$ cat src/rtl/otp_pkg.sv
// rtl/otp_pkg.sv - shared width, LFSR taps, FSM states and bit helpers for the OTP decrypt sequencer
package otp_pkg;

    localparam int WIDTH = 64;

    // Fibonacci LFSR feedback taps (bit positions in the keystream state)
    localparam int TAP_A = 63;
    localparam int TAP_B = 62;
    localparam int TAP_C = 60;
    localparam int TAP_D = 59;

    localparam logic [WIDTH-1:0] DEFAULT_SEED = 64'hFFFF_FFFF_FFFF_FFFF;

    typedef enum logic [1:0] {
        IDLE   = 2'd0,
        STAGE1 = 2'd1,
        STAGE2 = 2'd2,
        OUT    = 2'd3
    } state_t;

    function automatic logic [WIDTH-1:0] bitrev(input logic [WIDTH-1:0] v);
        logic [WIDTH-1:0] r;
        for (int i = 0; i < WIDTH; i++) begin
            r[i] = v[WIDTH-1-i];
        end
        return r;
    endfunction

    function automatic logic [WIDTH-1:0] complement(input logic [WIDTH-1:0] v);
        return ~v;
    endfunction

    function automatic logic [WIDTH-1:0] lfsr_next(input logic [WIDTH-1:0] v);
        return {v[WIDTH-2:0], v[TAP_A] ^ v[TAP_B] ^ v[TAP_C] ^ v[TAP_D]};
    endfunction

endpackage

$ cat src/rtl/otp_keystream.sv
// rtl/otp_keystream.sv - 64-bit Fibonacci LFSR keystream generator with load and advance
//
// Ports:
//   clk       rising-edge clock
//   rst       synchronous active-low reset, returns state to RESET_SEED
//   load      load load_val into the state (has priority over advance)
//   load_val  value to load
//   advance   step the LFSR once
//   state     current keystream word
module otp_keystream
    import otp_pkg::*;
#(
    parameter logic [WIDTH-1:0] RESET_SEED = otp_pkg::DEFAULT_SEED
) (
    input  logic             clk,
    input  logic             rst,
    input  logic             load,
    input  logic [WIDTH-1:0] load_val,
    input  logic             advance,
    output logic [WIDTH-1:0] state
);

    always_ff @(posedge clk) begin
        if (!rst) begin
            state <= RESET_SEED;
        end else if (load) begin
            state <= load_val;
        end else if (advance) begin
            state <= lfsr_next(state);
        end
    end

endmodule

$ cat src/rtl/otp_decrypt_sequencer.sv
// rtl/otp_decrypt_sequencer.sv - two-stage one-time-pad decrypt sequencer with ready/valid handshakes
//
// Ports:
//   clk        rising-edge clock
//   rst        synchronous active-low reset
//   in_valid   cipher word offered
//   in_ready   sequencer accepts a cipher word (IDLE and no seed load)
//   chiper     cipher word
//   seed_load  keystream seed load request (honoured only in IDLE)
//   seed       seed value; zero selects DEFAULT_SEED
//   out_valid  plain word valid (OUT state only)
//   out_ready  consumer accepts the plain word
//   plain      decrypted word
//   busy       high whenever not IDLE
//   blk_count  number of delivered plain words, wraps at 2^16
module otp_decrypt_sequencer
    import otp_pkg::*;
#(
    parameter logic [63:0] DEFAULT_SEED = otp_pkg::DEFAULT_SEED
) (
    input  logic             clk,
    input  logic             rst,
    input  logic             in_valid,
    output logic             in_ready,
    input  logic [WIDTH-1:0] chiper,
    input  logic             seed_load,
    input  logic [WIDTH-1:0] seed,
    output logic             out_valid,
    input  logic             out_ready,
    output logic [WIDTH-1:0] plain,
    output logic             busy,
    output logic [15:0]      blk_count
);

    state_t           state_q;
    state_t           state_d;
    logic [WIDTH-1:0] chiper_q;
    logic [WIDTH-1:0] s1_q;
    logic [WIDTH-1:0] plain_q;
    logic [15:0]      blk_count_q;
    logic [WIDTH-1:0] ks;
    logic [WIDTH-1:0] ks_load_val;
    logic             ks_load;
    logic             ks_advance;
    logic             accept;
    logic             deliver;

    // A zero seed would lock the LFSR at zero, so it maps to the default seed.
    assign ks_load_val = (seed == '0) ? DEFAULT_SEED : seed;

    otp_keystream #(
        .RESET_SEED(DEFAULT_SEED)
    ) u_keystream (
        .clk      (clk),
        .rst      (rst),
        .load     (ks_load),
        .load_val (ks_load_val),
        .advance  (ks_advance),
        .state    (ks)
    );

    // State register
    always_ff @(posedge clk) begin
        if (!rst) begin
            state_q <= IDLE;
        end else begin
            state_q <= state_d;
        end
    end

    // Next-state logic; seed_load in IDLE blocks the input handshake
    always_comb begin
        state_d = state_q;
        case (state_q)
            IDLE:    if (!seed_load && in_valid) state_d = STAGE1;
            STAGE1:  state_d = STAGE2;
            STAGE2:  state_d = OUT;
            OUT:     if (out_ready) state_d = IDLE;
            default: state_d = IDLE;
        endcase
    end

    // Output / control decode
    always_comb begin
        in_ready   = 1'b0;
        out_valid  = 1'b0;
        busy       = 1'b1;
        ks_load    = 1'b0;
        ks_advance = 1'b0;
        accept     = 1'b0;
        deliver    = 1'b0;
        case (state_q)
            IDLE: begin
                busy     = 1'b0;
                in_ready = rst && !seed_load;
                ks_load  = seed_load;
                accept   = in_valid && rst && !seed_load;
            end
            STAGE1:  ks_advance = 1'b1;
            STAGE2:  ks_advance = 1'b1;
            OUT: begin
                out_valid = 1'b1;
                deliver   = out_ready;
            end
            default: busy = 1'b1;
        endcase
    end

    // Datapath: each block uses the keystream word present in STAGE1 and the
    // next one in STAGE2, since the LFSR steps at the end of each stage.
    always_ff @(posedge clk) begin
        if (!rst) begin
            chiper_q    <= '0;
            s1_q        <= '0;
            plain_q     <= '0;
            blk_count_q <= '0;
        end else begin
            if (accept) begin
                chiper_q <= chiper;
            end
            if (state_q == STAGE1) begin
                s1_q <= bitrev(complement(bitrev(chiper_q))) ^ ks;
            end
            if (state_q == STAGE2) begin
                plain_q <= bitrev(complement(s1_q)) ^ ks;
            end
            if (deliver) begin
                blk_count_q <= blk_count_q + 16'd1;
            end
        end
    end

    assign plain     = plain_q;
    assign blk_count = blk_count_q;

endmodule

$ cat config.mk
export PLATFORM = asap7
export DESIGN_NAME = otp_decrypt_sequencer
export DESIGN_NICKNAME = d
export VERILOG_FILES = /design/src/rtl/otp_pkg.sv /design/src/rtl/otp_keystream.sv /design/src/rtl/otp_decrypt_sequencer.sv
export SDC_FILE = /design/constraint.sdc
export NUM_CORES = 1
export LEC_CHECK = 0
export ABC_CLOCK_PERIOD_IN_PS = 390
export BUFFER_PORTS_ARGS = -buffer_cell BUFx2_ASAP7_75t_R
export CORE_UTILIZATION = 50
export CORNER = TC
export DETAILED_ROUTE_END_ITERATION = 8
export PLACE_DENSITY = 0.72
export SYNTH_ARGS = -nofsm -noshare
export SYNTH_HDL_FRONTEND = slang
export SYNTH_HIERARCHICAL = 1
export SYNTH_MINIMUM_KEEP_SIZE = 0
export SYNTH_SLANG_ARGS = --single-unit
export TNS_END_PERCENT = 100
$ cat constraint.sdc
# times in ps, capacitances in fF
create_clock -name clk -period 390 [get_ports clk]
set_input_delay 39 -clock clk [delete_from_list [all_inputs] [get_ports clk]]
set_output_delay 39 -clock clk [all_outputs]
set_load 0.5 [all_outputs]
==> impl_metrics.py <==
metrics = {
    "detailed_routing": {
        "drt_pre_antenna_iters": 5,
        "wire_per_inst_um": 2.20,
        "num_vias": 13600,
        "ant_nets": 0,
        "via_per_inst": 7.10,
        "drt-initial-drc-count": 443,
        "wl_um": 4210,
        "drc": 0,
    },
    "timing": {
        "drv_slew": 0,
        "fin_crit_ps": 345,
        "hold_slack_ps": 7.72,
        "final-hold-violation-count": 0,
        "rsz0062_at_grt": "no",
        "max_freq_mhz": 2900,
        "slew_headroom": 0.284,
        "setup_viol_count_final": 0,
        "clock_skew_ps": 6.38,
        "tns_ps": 0,
        "worst_slew_pin_slew_ps": 229,
        "period_share": 0.884,
    },
    "clocking": {
        "clk_latency_ps": 94,
        "postCtsSetupBuffers": 0,
        "holdBufCountCts": 136,
        "htree_levels": 2,
        "cts_tree": "built",
        "cts_resized": 0,
        "cts_sinks": 274,
        "clk_pin_slew_worst_paths_ps": 15,
        "cts_buffers": 35,
        "root_buffer": "BUFx4",
        "clockBufferDepth": 3,
    },
    "critical_path": {
        "endpoint_kind": "flip-flop",
        "crit_arrival_ps": 429,
        "r2r_start": "state_q[0]",
        "worstRegToRegCells": 6,
        "crit_path_end": "u_keystream/state[32]",
        "cp-start-kind": "flip-flop",
        "reg2reg_to": "u_keystream/state[32]",
        "setup.worst_path.start": "state_q[0]",
        "rrSetupSlack_ps": 45,
        "required_ps": 474,
        "crit_fanout": 43,
        "critical_path_class": "reg -> reg",
    },
    "logic_synthesis": {
        "syn_area_um2": 195,
        "syn_area_per_cell_um2": 0.134,
        "synth_top_cell_by_area": "DFFHQNx1",
        "syn_inst": 1455,
        "synth_top_area_frac": 0.410,
        "synth.distinct_cells": 27,
        "yosys-top-cells-area": "DFFHQNx1, OA211x2, XOR2x2",
        "yosys_register_bits": 274,
        "ys_seq_area_frac": 0.410,
        "yosys_warnings": 33,
        "syn_nets": 1588,
    },
    "final_layout": {
        "regArea_um2": 79.9,
        "syn2layout_area_growth_pct": 15.8,
        "layout-drive-gt1-share": 0.546,
        "multi_input_area_um2": 98.3,
        "layout.nets": 1882,
        "diodes": 0,
        "n_fill_cell": 2001,
    },
    "floorplan": {
        "initial_core_util": 0.509,
        "core_um2": 382,
        "die_area_um2": 472,
        "fp.dieH_um": 21.7,
        "ioPinCount": 216,
        "row_count": 72,
        "die_x_um": 21.7,
    },
    "placed_design": {
        "gp_congestion": 0.563,
        "io_buffers": 215,
        "dp_hpwl_um": 2980,
    },
    "power_and_ir_drop": {
        "power.density_nw_per_um2": 9630,
        "power_w": 0.00217,
        "ir_worst_vdd_mv": 2.78,
        "power_leakage_nw": 202,
    },
    "global_routing": {
        "overflow": 0,
        "grt_pass1_wl_um": 6440,
        "first_global_vias": 12000,
        "track_usage": 0.105,
        "grt_max_degree": 129,
    },
    "flow_run": {
        "drv_cap": 0,
    },
    "run_status": {
        "status": "completed",
    },
    "hold_path": {
        "hold_path_class": "in -> reg",
    },
}
## worst max-delay path: stages (launching register included)
cell and delay (ps):
DFFHQNx2 86, OR2x2 39, NAND2x1 54, BUFx10 57
NAND2x1 13, OA211x2 37, OR3x1 31
## area by class of cell
| class | instances | share of cell area |
|---|---|---|
| inverters | 153 | 0.0299 |
| flip-flops and latches | 274 | 0.354 |
| clock inverters | 1 | 0.000517 |
| multi-input cells | 914 | 0.436 |
| well taps | 144 | 0.0186 |
| repair buffers | 371 | 0.124 |
| clock buffers | 56 | 0.0369 |
## cells in the mapped netlist (all sizes together)
master / instances
DFFHQN: 274
OA211: 258
NAND2: 198
INV: 153
XOR2: 129
BUF: 114
AND2: 69
OR2: 69
OR3: 69
AO21: 66
OR4: 17
AND3: 10
OR5: 9
XNOR2: 7
OAI21: 6
NOR2: 2
OA21: 2
AND4: 1
AO221: 1
AOI21: 1
## registers in the layout (all words and copies together) (netlist names)
name and count:
chiper_q 64, plain 64, s1_q 64, u_keystream/state 64, blk_count 16, state_q 2
## layout by cell type (no fill, tap or decap), types with 5 or more instances in the layout
cell	instances
BUFx2	359
DFFHQNx1	273
OA211x2	258
NAND2x1	198
INVx1	150
XOR2x2	129
OR2x2	69
OR3x1	69
AND2x2	69
AO21x1	66
BUFx8	32
OR4x1	16
BUFx3	11
OR5x1	9
AND3x1	9
BUFx4f	7
BUFx6f	7
OAI21x1	6
BUFx4	6
BUFx10	5
## per-layer routing
layer	track usage	up-vias	wire (um)	share of wire
M6	0	0	0	0
M1	-	5434	-	-
M4	0.0291	155	397	0.094
M7	0	-	0	0
M2	0.291	7261	1970	0.47
M5	0.0270	0	146	0.035
M3	0.171	734	1700	0.40
## how the worst min path moves through the flow
stage / depth (start not counted) / from / slack (ps) / endpoint
CTS: 2 / rst / 0.1 / chiper_q[10]
floorplan: 1 / chiper[32] / 58 / chiper_q[32]
global placement: 2 / blk_count[15] / 69 / blk_count[15]
finish: 4 / out_ready / 8 / state_q[1]
global route: 4 / seed[36] / 3 / u_keystream/state[36]
detailed placement: 2 / blk_count[3] / 70 / blk_count[3]
## per-stage QoR
step,util,cell area (um2),std cells,worst slack [ps]
5_1_grt,0.590,225,1913,37.0
2_1_floorplan,-,195,1455,64.9
3_3_place_gp,0.542,207,1719,42.6
4_1_cts,0.590,225,1912,52.7
6_report,0.590,225,1913,45.2
3_5_place_dp,0.542,207,1719,40.0
## power breakdown
part | total (W) | internal (W) | leakage, nW | switching (W)
Combinational | 0.000503 | 0.000293 | 130 | 0.000209
Sequential | 0.000977 | 0.000934 | 61.0 | 0.0000424
Clock | 0.000693 | 0.000396 | 11.1 | 0.000296
Total | 0.00217 | 0.00162 | 202 | 0.000548
## logic make-up (layout without fill, tap and decap cells)
kind of cell,after synthesis,count (layout),share of synthesized area
AOI/OAI and AO/OA,334,334,0.190
and+or+nand+nor,444,444,0.202
DFF,274,274,0.410
buffers and inverters,267,581,0.0846
xor gates and xnor gates,136,136,0.112
(Power assumes the default switching activity.)
